[src/rtl/result_byte_scanner.sv]
// Shows a 32-bit SoC result word one byte at a time on eight LEDs,
// restarting the scan from byte 0 whenever the result word changes.
module result_byte_scanner #(
   parameter int unsigned DWELL_CYCLES = 50000000,
   parameter bit          REPEAT       = 1'b0
) (
   input  logic        clk,
   input  logic        reset,
   input  logic [31:0] result_in,
   output logic [7:0]  leds,
   output logic [1:0]  byte_idx,
   output logic        busy,
   output logic [7:0]  update_count
);

   typedef enum logic {
      IDLE = 1'b0,
      SHOW = 1'b1
   } state_t;

   localparam logic [31:0] LAST_COUNT = 32'(DWELL_CYCLES - 1);

   state_t      state;
   state_t      nextState;
   logic [31:0] shadow;
   logic [31:0] hold;
   logic [31:0] nextHold;
   logic [31:0] dwellCount;
   logic [31:0] nextCount;
   logic [1:0]  nextIdx;
   logic [7:0]  nextLeds;
   logic        nextBusy;
   logic [7:0]  nextUpdate;
   logic        change;
   logic        dwellEnd;

   assign change   = (result_in != shadow);
   assign dwellEnd = (dwellCount == LAST_COUNT);

   always_ff @(posedge clk or posedge reset) begin
      if (reset) begin
         state <= IDLE;
      end else begin
         state <= nextState;
      end
   end

   // A change event always wins over the dwell timer, so a new word that
   // lands on a dwell-end edge restarts at byte 0 without an IDLE cycle.
   always_comb begin
      nextState = state;
      nextHold  = hold;
      nextCount = dwellCount;
      nextIdx   = byte_idx;
      if (change) begin
         nextHold  = result_in;
         nextCount = 32'd0;
         nextIdx   = 2'd0;
         nextState = SHOW;
      end else if (state == SHOW) begin
         if (dwellEnd) begin
            nextCount = 32'd0;
            if (byte_idx == 2'd3) begin
               nextIdx   = 2'd0;
               nextState = REPEAT ? SHOW : IDLE;
            end else begin
               nextIdx = byte_idx + 2'd1;
            end
         end else begin
            nextCount = dwellCount + 32'd1;
         end
      end
   end

   // Outputs are computed from the next-cycle values so that leds carry the
   // new byte exactly one cycle after result_in changes.
   always_comb begin
      nextBusy   = (nextState == SHOW);
      nextUpdate = update_count + {7'd0, change};
      nextLeds   = nextHold[7:0];
      if (nextState == SHOW) begin
         case (nextIdx)
            2'd0:    nextLeds = nextHold[7:0];
            2'd1:    nextLeds = nextHold[15:8];
            2'd2:    nextLeds = nextHold[23:16];
            default: nextLeds = nextHold[31:24];
         endcase
      end
   end

   always_ff @(posedge clk or posedge reset) begin
      if (reset) begin
         shadow       <= 32'd0;
         hold         <= 32'd0;
         dwellCount   <= 32'd0;
         byte_idx     <= 2'd0;
         leds         <= 8'd0;
         busy         <= 1'b0;
         update_count <= 8'd0;
      end else begin
         shadow       <= result_in;
         hold         <= nextHold;
         dwellCount   <= nextCount;
         byte_idx     <= nextIdx;
         leds         <= nextLeds;
         busy         <= nextBusy;
         update_count <= nextUpdate;
      end
   end

endmodule

[config.mk]
export PLATFORM = ihp-sg13g2
export DESIGN_NAME = result_byte_scanner
export DESIGN_NICKNAME = d
export VERILOG_FILES = /design/src/rtl/result_byte_scanner.sv
export SDC_FILE = /design/constraint.sdc
export NUM_CORES = 1
export LEC_CHECK = 0
export CORE_MARGIN = 25
export CORE_UTILIZATION = 57
export DETAILED_ROUTE_END_ITERATION = 12
export DONT_BUFFER_PORTS = 1
export GPL_TIMING_DRIVEN = 0
export PLACE_DENSITY = 0.79
export SLEW_MARGIN = 5
export SYNTH_ARGS = -nofsm -noshare
export SYNTH_HDL_FRONTEND = slang
export SYNTH_SLANG_ARGS = --single-unit
[constraint.sdc]
create_clock -name clk -period 2.8 [get_ports clk]
set_input_delay 0.14 -clock clk [delete_from_list [all_inputs] [get_ports clk]]
set_output_delay 0.14 -clock clk [all_outputs]
set_load 0.01 [all_outputs]
[ihp-sg13g2_excerpts/config.mk]
# From ihp-sg13g2/config.mk (excerpt)
# The design's config.mk overrides what is set with ?=.
export DONT_USE_CELLS += \
sg13g2_lgcp_1 \
sg13g2_sighold \
sg13g2_slgcp_1 \
sg13g2_dfrbp_2
export CORE_MARGIN ?= 17.5
export PLACE_DENSITY ?= 0.65
export MIN_ROUTING_LAYER    ?= Metal2
export MAX_ROUTING_LAYER    ?= Metal5
[ihp-sg13g2_excerpts/tech.lef]
# From ihp-sg13g2/lef/sg13g2_tech.lef (excerpt)
LAYER Metal1
  TYPE ROUTING ;
  DIRECTION HORIZONTAL ;
  PITCH 0.42 ;
  WIDTH 0.16 ;
END Metal1
LAYER Metal2
  TYPE ROUTING ;
  DIRECTION VERTICAL ;
  PITCH 0.48 ;
  WIDTH 0.20 ;
END Metal2
LAYER Metal3
  TYPE ROUTING ;
  DIRECTION HORIZONTAL ;
  PITCH 0.42 ;
  WIDTH 0.20 ;
END Metal3
LAYER Metal4
  TYPE ROUTING ;
  DIRECTION VERTICAL ;
  PITCH 0.48 ;
  WIDTH 0.20 ;
END Metal4
LAYER Metal5
  TYPE ROUTING ;
  DIRECTION HORIZONTAL ;
  PITCH 0.42 ;
  WIDTH 0.20 ;
END Metal5
# From ihp-sg13g2/lef/sg13g2_stdcell.lef (excerpt)
SITE CoreSite
  CLASS CORE ;
  SIZE 0.48 BY 3.78 ;
END CoreSite
[ihp-sg13g2_excerpts/setRC.tcl]
# From ihp-sg13g2/setRC.tcl (excerpt)
# kohm/um and pF/um, for estimates until the routed wires are extracted.
set_layer_rc -layer Metal2 -resistance 2.53519E-03 -capacitance 1.69121E-04
set_layer_rc -layer Metal3 -resistance 1.54329E-03 -capacitance 1.82832E-04
set_layer_rc -layer Metal4 -resistance 6.31424E-04 -capacitance 1.66454E-04
set_layer_rc -layer Metal5 -resistance 6.84051E-04 -capacitance 8.57431E-05
set_wire_rc -signal -resistance 2.07259E-03 -capacitance 1.73072E-04
set_wire_rc -clock -resistance 2.48603E-03 -capacitance 1.44812E-04
[ihp-sg13g2_excerpts/cells.lib]
/* An excerpt, not the whole library; the values are those that the flow read. Cells: for some kinds
   of gate, the type with the most instances after synthesis (run 1). Some cells of the worst setup
   path after synthesis (run 1) are included. Delay tables are given for some arcs of that path, cut
   to the rows and columns near its slews and loads. Of an arc's conditions, only those that set its
   delay on the path are kept. Other cells, attributes and tables are omitted. */
/* ihp-sg13g2/lib/sg13g2_stdcell_typ_1p20V_25C.lib */
library (sg13g2_stdcell_typ_1p20V_25C) {
  delay_model : table_lookup;
  capacitive_load_unit (1,pf);
  leakage_power_unit : "1pW";
  time_unit : "1ns";
  voltage_unit : "1V";
  nom_temperature : 25;
  nom_voltage : 1.2;
  operating_conditions (sg13g2_stdcell_typ_1p20V_25C) {
    process : 1;
    temperature : 25;
    voltage : 1.2;
  }
  lu_table_template (TIMING_DELAY_7x7ds1) {
    variable_1 : input_net_transition;
    variable_2 : total_output_net_capacitance;
  }
  cell (sg13g2_and3_2) {
    area : 12.7008;
    pin (X) {
      direction : "output";
      function : "(A*B*C)";
      timing () {
        related_pin : "B";
        timing_sense : positive_unate;
        timing_type : combinational;
        cell_rise (TIMING_DELAY_7x7ds1) {
          index_1 ("0.0186, 0.0966");
          index_2 ("0.001, 0.0468");
          values ( \
            "0.121094, 0.210044", \
            "0.153584, 0.242931" \
          );
        }
      }
    }
    pin (A) {
      direction : "input";
      capacitance : 0.00255446;
    }
    pin (B) {
      direction : "input";
      capacitance : 0.00252396;
    }
    pin (C) {
      direction : "input";
      capacitance : 0.00252784;
    }
  }
  cell (sg13g2_buf_2) {
    area : 9.072;
    pin (X) {
      direction : "output";
      function : "A";
      timing () {
        related_pin : "A";
        timing_sense : positive_unate;
        timing_type : combinational;
        cell_rise (TIMING_DELAY_7x7ds1) {
          index_1 ("0.0186, 0.0966");
          index_2 ("0.001, 0.0468");
          values ( \
            "0.0560683, 0.126202", \
            "0.0935084, 0.164723" \
          );
        }
      }
    }
    pin (A) {
      direction : "input";
      capacitance : 0.00261926;
    }
  }
  cell (sg13g2_dfrbpq_1) {
    area : 48.9888;
    cell_leakage_power : 510.516;
    pin (Q) {
      direction : "output";
      function : "IQ";
      timing () {
        related_pin : "CLK";
        timing_sense : non_unate;
        timing_type : rising_edge;
        cell_rise (TIMING_DELAY_7x7ds1) {
          index_1 ("0.0186, 0.0966, 0.174");
          index_2 ("0.001, 0.0234");
          values ( \
            "0.156312, 0.221556", \
            "0.193883, 0.259702", \
            "0.219552, 0.28525" \
          );
        }
      }
    }
    pin (CLK) {
      direction : "input";
      capacitance : 0.00276968;
    }
    pin (D) {
      direction : "input";
      capacitance : 0.00141962;
    }
    pin (RESET_B) {
      direction : "input";
      capacitance : 0.00508666;
    }
    ff (IQ,IQN) {
      clear : "RESET_B'";
      clocked_on : "CLK";
      next_state : "D";
    }
  }
  cell (sg13g2_mux2_1) {
    area : 18.144;
    cell_leakage_power : 246.339;
    pin (X) {
      direction : "output";
      function : "(!S*A0)+(S*A1)";
    }
    pin (A0) {
      direction : "input";
      capacitance : 0.00278055;
    }
    pin (A1) {
      direction : "input";
      capacitance : 0.00288461;
    }
    pin (S) {
      direction : "input";
      capacitance : 0.00505031;
    }
  }
  cell (sg13g2_nor2_1) {
    area : 7.2576;
    cell_leakage_power : 82.9235;
    pin (Y) {
      direction : "output";
      function : "!(A+B)";
      timing () {
        related_pin : "B";
        timing_sense : negative_unate;
        timing_type : combinational;
        cell_rise (TIMING_DELAY_7x7ds1) {
          index_1 ("0.0186, 0.0966");
          index_2 ("0.001, 0.0234, 0.039");
          values ( \
            "0.0354437, 0.167884, 0.257977", \
            "0.0583183, 0.203188, 0.293381" \
          );
        }
      }
    }
    pin (A) {
      direction : "input";
      capacitance : 0.00304068;
    }
    pin (B) {
      direction : "input";
      capacitance : 0.00291906;
    }
  }
  cell (sg13g2_xnor2_1) {
    area : 14.5152;
    cell_leakage_power : 194.767;
    pin (Y) {
      direction : "output";
      function : "!(A^B)";
    }
    pin (A) {
      direction : "input";
      capacitance : 0.00562179;
    }
    pin (B) {
      direction : "input";
      capacitance : 0.00508831;
    }
  }
  cell (sg13g2_xor2_1) {
    area : 14.5152;
    pin (X) {
      direction : "output";
      function : "(A^B)";
      timing () {
        related_pin : "B";
        timing_sense : positive_unate;
        timing_type : combinational;
        when : "!A";
        cell_fall (TIMING_DELAY_7x7ds1) {
          index_1 ("0.0966, 0.174, 0.3294");
          index_2 ("0.001, 0.0234, 0.039");
          values ( \
            "0.112178, 0.174534, 0.210026", \
            "0.133433, 0.197358, 0.233275", \
            "0.163567, 0.230612, 0.266597" \
          );
        }
      }
    }
    pin (A) {
      direction : "input";
      capacitance : 0.00574527;
    }
    pin (B) {
      direction : "input";
      capacitance : 0.00513561;
    }
  }
}
-- Word-level counts from Yosys, hierarchy flattened
Cells that the tools add are included.
- $add $sub $neg: 3
- eq/ne operators: 5
- mux-type cells: 14
- reduce and logical (&&, ||, !) cells: 2
- operators with widths (operator ; number):
    32-bit 2-to-1 mux ; 4
    32-bit by 1-bit adder with 32-bit output, second input constant ; 1
    32-bit by 26-bit equality test with 1-bit output, second input constant ; 1
    32-bit != test ; 1
    8-bit case mux with 3 select lines ; 1
    8-bit by 1-bit adder with 8-bit output ; 1
    2-bit 2-to-1 mux ; 4
    8-bit 2-to-1 mux ; 1
    2-bit equality test, second input constant ; 2
    1-bit 2-to-1 mux ; 4
    2-bit by 1-bit adder with 2-bit output, second input constant ; 1
    2-bit by 1-bit equality test with 1-bit output, second input constant ; 1
    2-bit logical NOT ; 1
    2-bit nonzero test ; 1
- bits in registers: 115
- bits of input ports: 34
- output and inout bits: 19

-- Depth between registers and ports, before layout
Gate-level depths: netlist (run 1).
- depth after elaboration: 8
- depth in mapped cells: 10
- gate-level depth less buffers: 7

-- Worst setup path after synthesis (run 1)
Ideal clock, no wire load.
- path kind: register to register
- start point: register dwellCount[12]
- end point: register dwellCount[24]
- setup time: 0.122 ns
- data arrival time: 1.255 ns
- setup slack: 1.423 ns
- cell stages (with the launch flop): 10
- clock period less this slack: 1.377 ns
- path through: dfrbpq_1 > and4_1 > buf_2 > and4_1 > and3_2 > and2_1 > buf_2 > nand4_1 > xor2_1 > nor2_1
- word-level cells in the longest chain between the ends: 4
- RTL lines (item ; line ; RTL):
    start, declared ; 28 ; logic [31:0] dwellCount;
    start signal, assigned ; 103 ; dwellCount <= nextCount;
    32-bit by 1-bit adder with 32-bit output / 32-bit by 26-bit equality test with 1-bit output (equally long branches) ; 70, 38 ;
    32-bit 2-to-1 mux * ; 61 ; if (dwellEnd) begin
    32-bit 2-to-1 mux * ; 60 ; end else if (state == SHOW) begin
    32-bit 2-to-1 mux * ; 55 ; if (change) begin
Mark *: on every way between the ends. The rest lies on a longest branch, timed or not. The select of a mux whose other input is x is not followed.
A chain may end at the register's enable or synchronous reset.

-- Worst setup path in the final report (run 1)
- start point: register shadow[15]
- end point: register hold[19]
- word-level cells in the longest chain between the ends: 2
- RTL lines (item ; line ; RTL):
    start, declared ; 25 ; logic [31:0] shadow;
    start signal, assigned ; 101 ; shadow <= result_in;
    32-bit != test ; 37 ; assign change = (result_in != shadow);
    32-bit 2-to-1 mux ; 55 ;
    via nextHold[19] ; 27 ; logic [31:0] nextHold;
    end signal, assigned ; 102 ; hold <= nextHold;
    end, declared ; 26 ; logic [31:0] hold;
The timed path passes the listed nets, and every way through them passes these cells.

-- Use of the excerpt's cells after synthesis (run 1)
- instances and area (cell type ; number ; total area (sq um)):
    dfrbpq_1 ; 115 ; 5633.7
    xnor2_1 ; 52 ; 754.8
    mux2_1 ; 38 ; 689.5
    nor2_1 ; 35 ; 254.0
    xor2_1 ; 12 ; 174.2
    buf_2 ; 7 ; 63.5
    and3_2 ; 1 ; 12.7
    other types (21) ; 170 ; 1694.4
    total ; 430 ; 9276.8

-- Cell delays on the worst setup path before layout (run 1)
Ideal clock, no wire load.
- path kind: register to register
- launch clock arrival: 0.0000 ns
- arcs (cell type ; arc ; edge in and out ; slew at the input (ns) ; fanout ; output load (pF) ; arc delay (ns)):
    dfrbpq_1 ; CLK->Q ; rise->rise ; 0.0000 ; 5 ; 0.0173 ; 0.1948
    and4_1 ; C->X ; rise->rise ; 0.0797 ; 1 ; 0.0027 ; 0.1641
    buf_2 ; A->X ; rise->rise ; 0.0378 ; 5 ; 0.0139 ; 0.0851
    and4_1 ; D->X ; rise->rise ; 0.0407 ; 4 ; 0.0112 ; 0.1852
    and3_2 ; B->X ; rise->rise ; 0.0702 ; 4 ; 0.0120 ; 0.1640
    and2_1 ; B->X ; rise->rise ; 0.0530 ; 1 ; 0.0027 ; 0.0896
    buf_2 ; A->X ; rise->rise ; 0.0262 ; 5 ; 0.0154 ; 0.0817
    nand4_1 ; D->Y ; rise->fall ; 0.0431 ; 1 ; 0.0050 ; 0.1235
    xor2_1 ; B->X ; fall->fall ; 0.1015 ; 1 ; 0.0028 ; 0.1187
    nor2_1 ; B->Y ; fall->rise ; 0.0526 ; 1 ; 0.0014 ; 0.0479
- data arrival time: 1.2546 ns
- data required time: 2.6778 ns
- setup slack: 1.4232 ns

==> impl_results.md, run 1 <==
* Final Setup Violations at 0
* Number of cells upsized or downsized after cts at 0
* Pin count of the biggest net entering global routing at 17
* DP Wirelength at 11900 um
* Starting Density at 58.7%
* Fill cells at 629
* Worst Setup End Kind: register
* Yosys top cell area share at 60.7%
* IO Pins at 53
* Antenna violations before repair at 0
* Worst reg2reg endpoint: hold[19]
* Syn-to-layout area delta at 18.1%
* Most numerous cell in the Yosys netlist: dfrbpq_1
* Final cell area excluding filler cells at 11000 sq um
* Vias in the first global route at 3775
* Fmax at 483 MHz
* Inserted Clock Buffers at 49
* Failing checks: fanout limit
* Nets at 578
* Netlist cell types at 28
* Buffers on Ports at 0
* Synth area leaders: dfrbpq_1 (61%), xnor2_1 (8.1%), mux2_1 (7.4%)
* N_taps at 0
* # Max-Cap Violations at 0
* Final WL at 17500 um
* Clk root buf: buf_4
* Aggregate global-route resource usage at 7.92%
* Synth area leader: dfrbpq_1
* PwrDens at 340 nW/um^2
* DR vias at 3700
* Metal3 WL at 7540 um
* CP Max Fanout at 8
* Required time worst endpoint at 3100 ps
* Uppermost layer routed: Metal4
* Syn avg cell area at 21.6 sq um
* Max-fanout violation count at 1
* TritonRoute pass-1 iters at 4
* Critical R2R Launch: shadow[15]
* Hold Slack at 31.1 ps
* Worst R2R Path Depth at 10
* H-tree depth at 5
* Crit Path Class: reg -> reg
* Area after DPL at 9500 sq um
* Syn Inst Count at 430
* Worst reg-to-reg setup slack at 730 ps
* Max_slew headroom at 89.3%
* Top FF cell, synth: dfrbpq_1
* Seq/Total Area, Yosys at 60.7%
* Final hold vios at 0
* Drt wl/cell at 31.6 um
* Register area at 5630 sq um
* Number of core rows at 33
* Startpoint types: register
* CTS tree: built
* Fin crit period at 2070 ps
* Synthesized cell area at 9280 sq um
* Synth warnings at 1
* Status: complete, but fails checks
* Antenna Cells at 0
* Die height at 178 um
* HP Class: in -> async
* Clock transition at the registers of the reported paths at 30 ps
* Final ANT Viol Nets at 0
* CP Data Arrival Time at 2370 ps
* Multi-input logic area at 3390 sq um
* Core Region at 15800 sq um
* Worst Skew at 6.94 ps
* Clock buffer depth at 3
* P_leak at 392 nW
* First-pass GRT wire length at 27700 um
* #FFs+latches synth at 115
* Synth Net Count at 464
* RSZ-0062 raised after global routing: false
* Via density at 6.67
* Wl on Metal2 at 9440 um
* Full die area at 31500 sq um
* Metal4 wire len at 558 um
* Final period util at 74.0%
* # DRC at 0
* DIE WIDTH at 178 um
* Share of cells above drive strength 1 at 12.1%
* Number of max-slew violations in the final report at 0
* VDD IR-drop max at 0.00371 V
* Worst slew pin tran at 269 ps
* Initial DRC Count at 234
* Total grt overflow at 0
* CTS sink cnt at 115
* Placer Congestion at 0.484
* Worst-Skew Late Latency at 430 ps
* Post-synth top cells: dfrbpq_1 (115), xnor2_1 (52), mux2_1 (38)
layer usage:
| metal | GRT usage, % | vias up |
|---|---|---|
| Metal4 | 0.0286 | 0 |
| Metal3 | 11.7 | 116 |
| Metal5 | 0 | - |
| Metal1 | - | 1825 |
| Metal2 | 21.0 | 1759 |
registers in the layout (all words and copies together), names as in the netlist:
register      count
busy              1
dwellCount       32
leds              8
shadow           32
update_count      8
hold             32
byte_idx          2
worst max-delay path: stages, from the launching register on:
cell	delay, ps
dfrbpq_1	180
xnor2_1	110
nand4_1	200
nor4_2	270
and2_1	140
buf_2	110
buf_4	110
buf_1	220
buf_2	160
buf_1	230
mux2_1	230
timing repair:
| action | CTS | global route |
|---|---|---|
| setup buffers | 0 | 0 |
| endpoints found under the hold margin | 72 | 0 |
| hold buffers | 32 | 0 |
| setup endpoints to repair | 0 | 0 |
cell usage in the layout (no fill, tap or decap), types with 8 or more instances in the layout:
| cell type | n |
|---|---|
| dlygate4sd3_1 | 32 |
| buf_4 | 37 |
| mux2_1 | 38 |
| buf_1 | 37 |
| o21ai_1 | 15 |
| and4_1 | 8 |
| nand3_1 | 19 |
| inv_1 | 29 |
| and2_1 | 8 |
| nand4_1 | 21 |
| xnor2_1 | 52 |
| nor2_1 | 35 |
| dfrbpq_1 | 115 |
| nand2_1 | 33 |
| buf_8 | 16 |
| xor2_1 | 12 |
cell type report:
| type | instances | share of cell area (%) |
|---|---|---|
| plain buffers | 17 | 1.51 |
| clock buffers | 49 | 7.82 |
| clock inverters | 13 | 0.646 |
| inverters | 16 | 0.795 |
| multi-input cells | 282 | 31.0 |
| flip-flops and latches | 115 | 51.4 |
| repair buffers | 63 | 6.83 |
stage by stage:
stage               setup slack (ps)  TNS [ps]  std cells  util (%)  total power [mW]
finish                           728         0        555      69.3              3.73
global route                     569         0        555      69.3              3.83
CTS                              731         0        555      69.3              3.73
detailed placement               769         0        461      60.1              2.34
global placement                -146    -13000        430      58.7              2.34
floorplan                        480         0        430         -              2.32
worst max path at each step:
stage               cells past startpoint        from  slack [ps]         to
floorplan                               1       reset         480       busy
global placement                        1       reset        -150  shadow[0]
detailed placement                     10  shadow[15]         770   hold[15]
CTS                                    10  shadow[15]         730   hold[15]
global route                           10  shadow[15]         570   hold[19]
finish                                 10  shadow[15]         730   hold[19]
power breakdown:
| part | internal, mW | switching [mW] |
|---|---|---|
| combinational | 0.0584 | 0.0504 |
| sequential | 2.22 | 0.0170 |
| clock | 0.861 | 0.514 |
| total | 3.14 | 0.582 |
logic make-up (layout without fill, tap and decap cells):
group	Yosys count	count (layout)	synth area share, %
AOI/OAI and AO/OA	29	29	2.97
xor gates and xnor gates	64	64	10.0
buffers and inverters	33	158	2.72
DFF	115	115	60.7
muxes	40	40	8.25
and+or+nand+nor	149	149	15.3
Note: power is estimated with default switching activity, not from simulation.
==> run 2: changes to the inputs <==
ABC_AREA = 1   (was not set)
PLACE_DENSITY = 0.78   (was 0.79)
clock period = 2 ns   (was 2.8 ns; I/O delays follow)
==> run 2 against run 1 <==
Effect of this change: the run still ends with fanout limit unresolved; critical path type unchanged; synthesized cell count increased by 31%; design area increased by 4.7%; final cell count increased by 26%; power increased by 41%; combinational power increased by 50%; worst hold slack improved by 12 ps; highest routed layer is now Metal5; utilization decreased by 0.44 points; clock power increased by 41%; synthesized area increased by 4.1%; largest cell class unchanged.
==> impl_results.md, run 2 <==
* Biggest regs: dwellCount x32, hold x32, shadow x32
* Commonest non-fill, non-tap cell in the layout: nand2_1
* IO Pins at 53
* Worst path max stage delay at 200 ps
* DP Wirelength at 13100 um
* Synth warnings at 1
* Worst Path Buf+Inv at 6
* TritonRoute pass-1 iters at 4
* Critical path's top delay family: simple AND/OR/NAND/NOR gates
* First-pass GRT wire length at 29900 um
* Max_slew headroom at 89.7%
* # DRC at 0
* Clk root buf: buf_4
* DR vias at 4359
* Die height at 180 um
* Power, Total at 5.24 mW
* P_leak at 415 nW
* Worst Setup End Kind: register
* Nets at 723
* Fmax at 522 MHz
* Most common cell on crit path: nand2_2
* Slowest cell on crit path: dfrbpq_1
* Number of core rows at 34
* Most frequent cells in the layout: nand2_1 (120), dfrbpq_1 (115), inv_1 (64)
* Worst reg-to-reg setup slack at 80 ps
* Hold_sp: result_in[30]
* Final WL at 19000 um
* N_taps at 0
* Syn-to-layout area delta at 18.7%
* Syn avg cell area at 17.1 sq um
* Placer Congestion at 0.475
* Via density at 6.23
* Worst Setup EP: leds[1]
* Synthesized cell area at 9660 sq um
* Fin crit period at 1920 ps
* Post-synth top cells: nand2_1 (123), dfrbpq_1 (115), nand3_1 (59)
* Final core occ at 68.8%
* Worst Skew at 15.0 ps
* HP Class: in -> reg
* Aggregate global-route resource usage at 7.93%
* Drt wl/cell at 27.1 um
* Worst reg2reg endpoint: leds[1]
* Worst R2R Path Depth at 18
* Yosys top cell area share at 58.3%
* Critical R2R Launch: shadow[28]
* CP Max Fanout at 8
* Final worst setup slack at 84.9 ps
* Place WS at -253 ps
* Crit path from: shadow[28]
* Startpoint types: register
* Netlist cell types at 29
* Pin count of the biggest net entering global routing at 17
* Required time worst endpoint at 2310 ps
* Total grt overflow at 0
* Clock buffer depth at 3
* Seq/Total Area, Yosys at 58.3%
* Clock transition at the registers of the reported paths at 40 ps
* Inserted Clock Buffers at 49
* Most numerous cell in the Yosys netlist: nand2_1
* Max-fanout violation count at 1
* Syn Inst Count at 565
* CTS sink cnt at 115
* Worst-Skew Late Latency at 430 ps
* Top FF cell, synth: dfrbpq_1
* Buffers on Ports at 0
* Crit path cell chain: xnor2_1 > nand2_2 > nor2_2 > nand2_2 > nor2_2 > nand2_2 > buf_4 > inv_4 > buf_8 > buf_2 > nand2_2 > nor2b_2 > buf_8 > buf_2 > nand3_1 > nand3_1 > nand2_1 > nand2_1
* Final period util at 95.8%
* Synth Net Count at 599
* Crit Path Class: reg -> reg
* VDD IR-drop max at 0.00556 V
* Synth area leader: dfrbpq_1
* Crit path depth at 18
* Final Setup Violations at 0
* Antenna violations before repair at 0
* PwrDens at 457 nW/um^2
* Final hold vios at 0
* Synth area leaders: dfrbpq_1 (58%), nand2_1 (9.2%), nand3_1 (5.5%)
* Worst slew pin tran at 258 ps
* # Max-Cap Violations at 0
* CP Data Arrival Time at 2220 ps
* Core Region at 16700 sq um
* #FFs+latches synth at 115
* Full die area at 32500 sq um
* Final ANT Viol Nets at 0
* Antenna Cells at 0
* DIE WIDTH at 180 um
* H-tree depth at 5
* Initial DRC Count at 295
* Vias in the first global route at 4322
* Starting Density at 58.0%
* Failing checks: fanout limit
* CTS tree: built
* Status: complete, but fails checks
* Share of cells above drive strength 1 at 14.1%
* Number of max-slew violations in the final report at 0
-- run 2: report_power, final --
| part | switching, mW | internal, mW |
|---|---|---|
| Sequential | 0.0182 | 3.12 |
| Clock | 0.734 | 1.21 |
| Combinational | 0.0851 | 0.0793 |
| Total | 0.838 | 4.40 |
-- run 2: per-stage QoR --
step	TNS, ps	std cells	cell area [sq um]	hold WS (ps)
2_1_floorplan	0	565	9660	132
3_3_place_gp	0	565	9660	133
3_5_place_dp	-2640	599	9910	133
4_1_cts	0	696	11400	19.0
5_1_grt	-40.3	700	11500	37.9
6_report	0	700	11500	42.8
-- run 2: kinds of logic after synthesis --
| group | count (synthesis) | share of synthesized area [%] |
|---|---|---|
| and+or+nand+nor | 294 | 25.1 |
| xor gates and xnor gates | 37 | 5.56 |
| AOI/OAI and AO/OA | 39 | 3.66 |
| buffers and inverters | 72 | 5.90 |
| muxes | 8 | 1.50 |
| DFF | 115 | 58.3 |
-- run 2: layer usage --
metal	wire (um)	GRT usage [%]	vias to the layer above	part of all wire (%)
Metal2	10700	21.4	2047	56
Metal3	7410	11.2	151	39
Metal4	888	0.365	4	4.7
Metal1	-	-	2157	-
Metal5	17	0	-	0.089
-- run 2: how the worst min path moves through the flow --
| stage | to | depth (start not counted) |
|---|---|---|
| after detailed placement | shadow[1] | 0 |
| after global placement | shadow[1] | 0 |
| final | hold[11] | 7 |
| after CTS | hold[11] | 7 |
| after global routing | shadow[2] | 1 |
| after floorplan | shadow[0] | 0 |
-- run 2: layout make-up --
cell class / count / area [sq um]
Multi-Input combinational cell: 378 / 3480
Clock inverter: 13 / 70.8
Sequential cell: 115 / 5630
Inverter: 55 / 310
Buffer: 17 / 261
Clock buffer: 49 / 856
Fill cell: 709 / 5190
Timing Repair Buffer: 73 / 851
-- run 2: tightest hold or removal path, delay by kind of cell --
kind / cells / cell delay (ps)
and+or+nand+nor: 6 / 270
xor gates and xnor gates: 1 / 50
-- run 2: what timing repair did --
| action | CTS | global route |
|---|---|---|
| hold endpoints to repair | 72 | 0 |
| resized for setup | 6 | 9 |
| setup buffers | 3 | 4 |
| hold buffers | 32 | 0 |
| pin swaps | 2 | 3 |
| setup endpoints to repair | 22 | 23 |
==> run 3: changes to the inputs <==
ABC_AREA = not set   (was 1)
CORE_UTILIZATION = 55   (was 57)
PLACE_DENSITY = 0.79   (was 0.78)
clock period = 1.58 ns   (was 2 ns; I/O delays follow)
==> run 3 against run 2 <==
Effect of this change: power rose by 26%; non-clock buffer count rose by 22; sequential share of layout area fell by 0.50 points; maximum frequency rose by 15%; clock-buffer cell count did not move; first-iteration DRC count fell by 27%; critical endpoint is now leds[7]; clock power rose by 25%; the flow finishes with violations (fanout limit, setup timing); worst setup slack got worse by 160 ps; sequential power rose by 26%; utilization rose by 3.2 points.
==> impl_results.md, run 3 (synthesis gave the netlist of run 1 again) <==
* Logic pwr share at 3.0%
* Final Non-Filler Cells at 587
* Antenna violations before repair at 0
* Status: complete, but fails checks
* Worst R2R Path Depth at 11
* # Max-Cap Violations at 0
* N_taps at 0
* Worst slew pin tran at 262 ps
* DIE WIDTH at 180 um
* Sequential power share at 60.2%
* Via density at 6.70
* CTS sink cnt at 115
* Antenna Cells at 0
* Syn-to-layout area delta at 25.1%
* # DRC at 0
* Final worst setup slack at -79.5 ps
* Final cell area excluding filler cells at 11600 sq um
* Sw power at 1.03 mW
* Final period util at 105%
* Inserted Clock Buffers at 49
* Final hold vios at 0
* CP Max Fanout at 8
* Worst reg2reg endpoint: leds[7]
* Core Region at 16100 sq um
* P_leak at 388 nW
* Failing checks: fanout limit, setup timing
* Worst reg-to-reg setup slack at -80 ps
* Placer Congestion at 0.467
* Final WL at 19200 um
* Clock buffer depth at 3
* Biggest regs: dwellCount x32, hold x32, shadow x32
* Startpoint types: register
* Total grt overflow at 0
* Crit path from: shadow[18]
* Place WS at -442 ps
* CTS tree: built
* Max-fanout violation count at 1
* Final ANT Viol Nets at 0
* H-tree depth at 5
* Multi-input logic area at 3460 sq um
* Fmax at 603 MHz
* Max_slew headroom at 89.6%
* CP Data Arrival Time at 1940 ps
* First-pass GRT wire length at 28000 um
* Fin crit period at 1660 ps
* Number of core rows at 33
* Worst-Skew Late Latency at 430 ps
* VDD IR-drop max at 0.00516 V
* Fill cells at 608
* P_int at 5.57 mW
* Drt wl/cell at 32.6 um
* DR vias at 3932
* Power share of the clock group at 36.9%
* Inst Count DP at 461
* Clock transition at the registers of the reported paths at 40 ps
* Area after DPL at 9500 sq um
* TritonRoute pass-1 iters at 4
* Nets at 610
* Required time worst endpoint at 1860 ps
* Hold Slack at 48.0 ps
* Share of cells above drive strength 1 at 18.2%
* HP Class: in -> async
* Number of max-slew violations in the final report at 0
* Die height at 180 um
* Crit Path Class: reg -> reg
* Starting Density at 57.6%
* Aggregate global-route resource usage at 7.82%
* Commonest non-fill, non-tap cell in the layout: dfrbpq_1
* Most frequent cells in the layout: dfrbpq_1 (109), xnor2_1 (52), buf_1 (52)
* Initial DRC Count at 215
* Final Setup Violations at 29
* Clk root buf: buf_4
* Pin count of the biggest net entering global routing at 17
* Worst Skew at 8.84 ps
* DP Wirelength at 11800 um
* Critical R2R Launch: shadow[18]
* IO Pins at 53
* PwrDens at 569 nW/um^2
* Register area at 5640 sq um
* RSZ-0062 raised after global routing: true
* Full die area at 32400 sq um
* Buffers on Ports at 0
* Net Sw Frac at 15.6%
* Worst Setup End Kind: register
* Vias in the first global route at 3863
-- run 3: stage by stage --
step | utilization (%) | total power, mW | TNS, ps
finish | 72.1 | 6.60 | -733
global route | 72.1 | 6.79 | -5980
CTS | 69.1 | 6.59 | 0
detailed placement | 59.0 | 4.14 | -9770
global placement | 57.6 | 4.13 | -1970
floorplan | - | 4.10 | 0
-- run 3: layout make-up --
class | instances | share of cell area, %
Sequential cell | 115 | 48.6
Multi-Input combinational cell | 282 | 29.8
Timing Repair Buffer | 98 | 10.8
Clock buffer | 49 | 7.38
Buffer | 14 | 1.97
Inverter | 16 | 0.766
Clock inverter | 13 | 0.610
-- run 3: timing repair --
action | 4_1_cts | 5_1_grt
cloned | 0 | 0
pin swaps | 9 | 29
endpoints found under the setup margin | 61 | 60
resized for setup | 28 | 44
hold buffers | 32 | 0
setup buffers | 5 | 31
hold endpoints to repair | 72 | 0
-- run 3: per-layer routing --
layer   part of all wire, %  up-vias  track usage, %  wire length, um
Metal3                   42      139            11.8             8050
Metal4                  4.9        2           0.283              932
Metal2                   53     1894            20.2            10200
Metal5                0.073        -               0               14
Metal1                    -     1897               -                -
-- run 3: power by group through the flow --
stage / sequential [mW] / combinational [mW] / clock (mW)
CTS: 3.97 / 0.191 / 2.43
global route: 3.98 / 0.211 / 2.60
detailed placement: 4.01 / 0.132 / 0
global placement: 4.01 / 0.115 / 0
floorplan: 4.00 / 0.0981 / 0
finish: 3.97 / 0.195 / 2.43
-- run 3: how the worst max path moves through the flow --
stage | to
floorplan | dwellCount[24]
global placement | leds[1]
detailed placement | hold[28]
CTS | dwellCount[21]
global route | leds[7]
finish | leds[7]
-- run 3: worst max-delay path: stages, from the launching register on --
cell and delay (ps):
dfrbpq_1 180, xnor2_1 90, nand4_1 220, nor4_2 210, buf_1 130, and2_2 120
buf_8 90, buf_16 70, buf_16 70, mux2_1 180, nand2_1 40, nand3_1 100
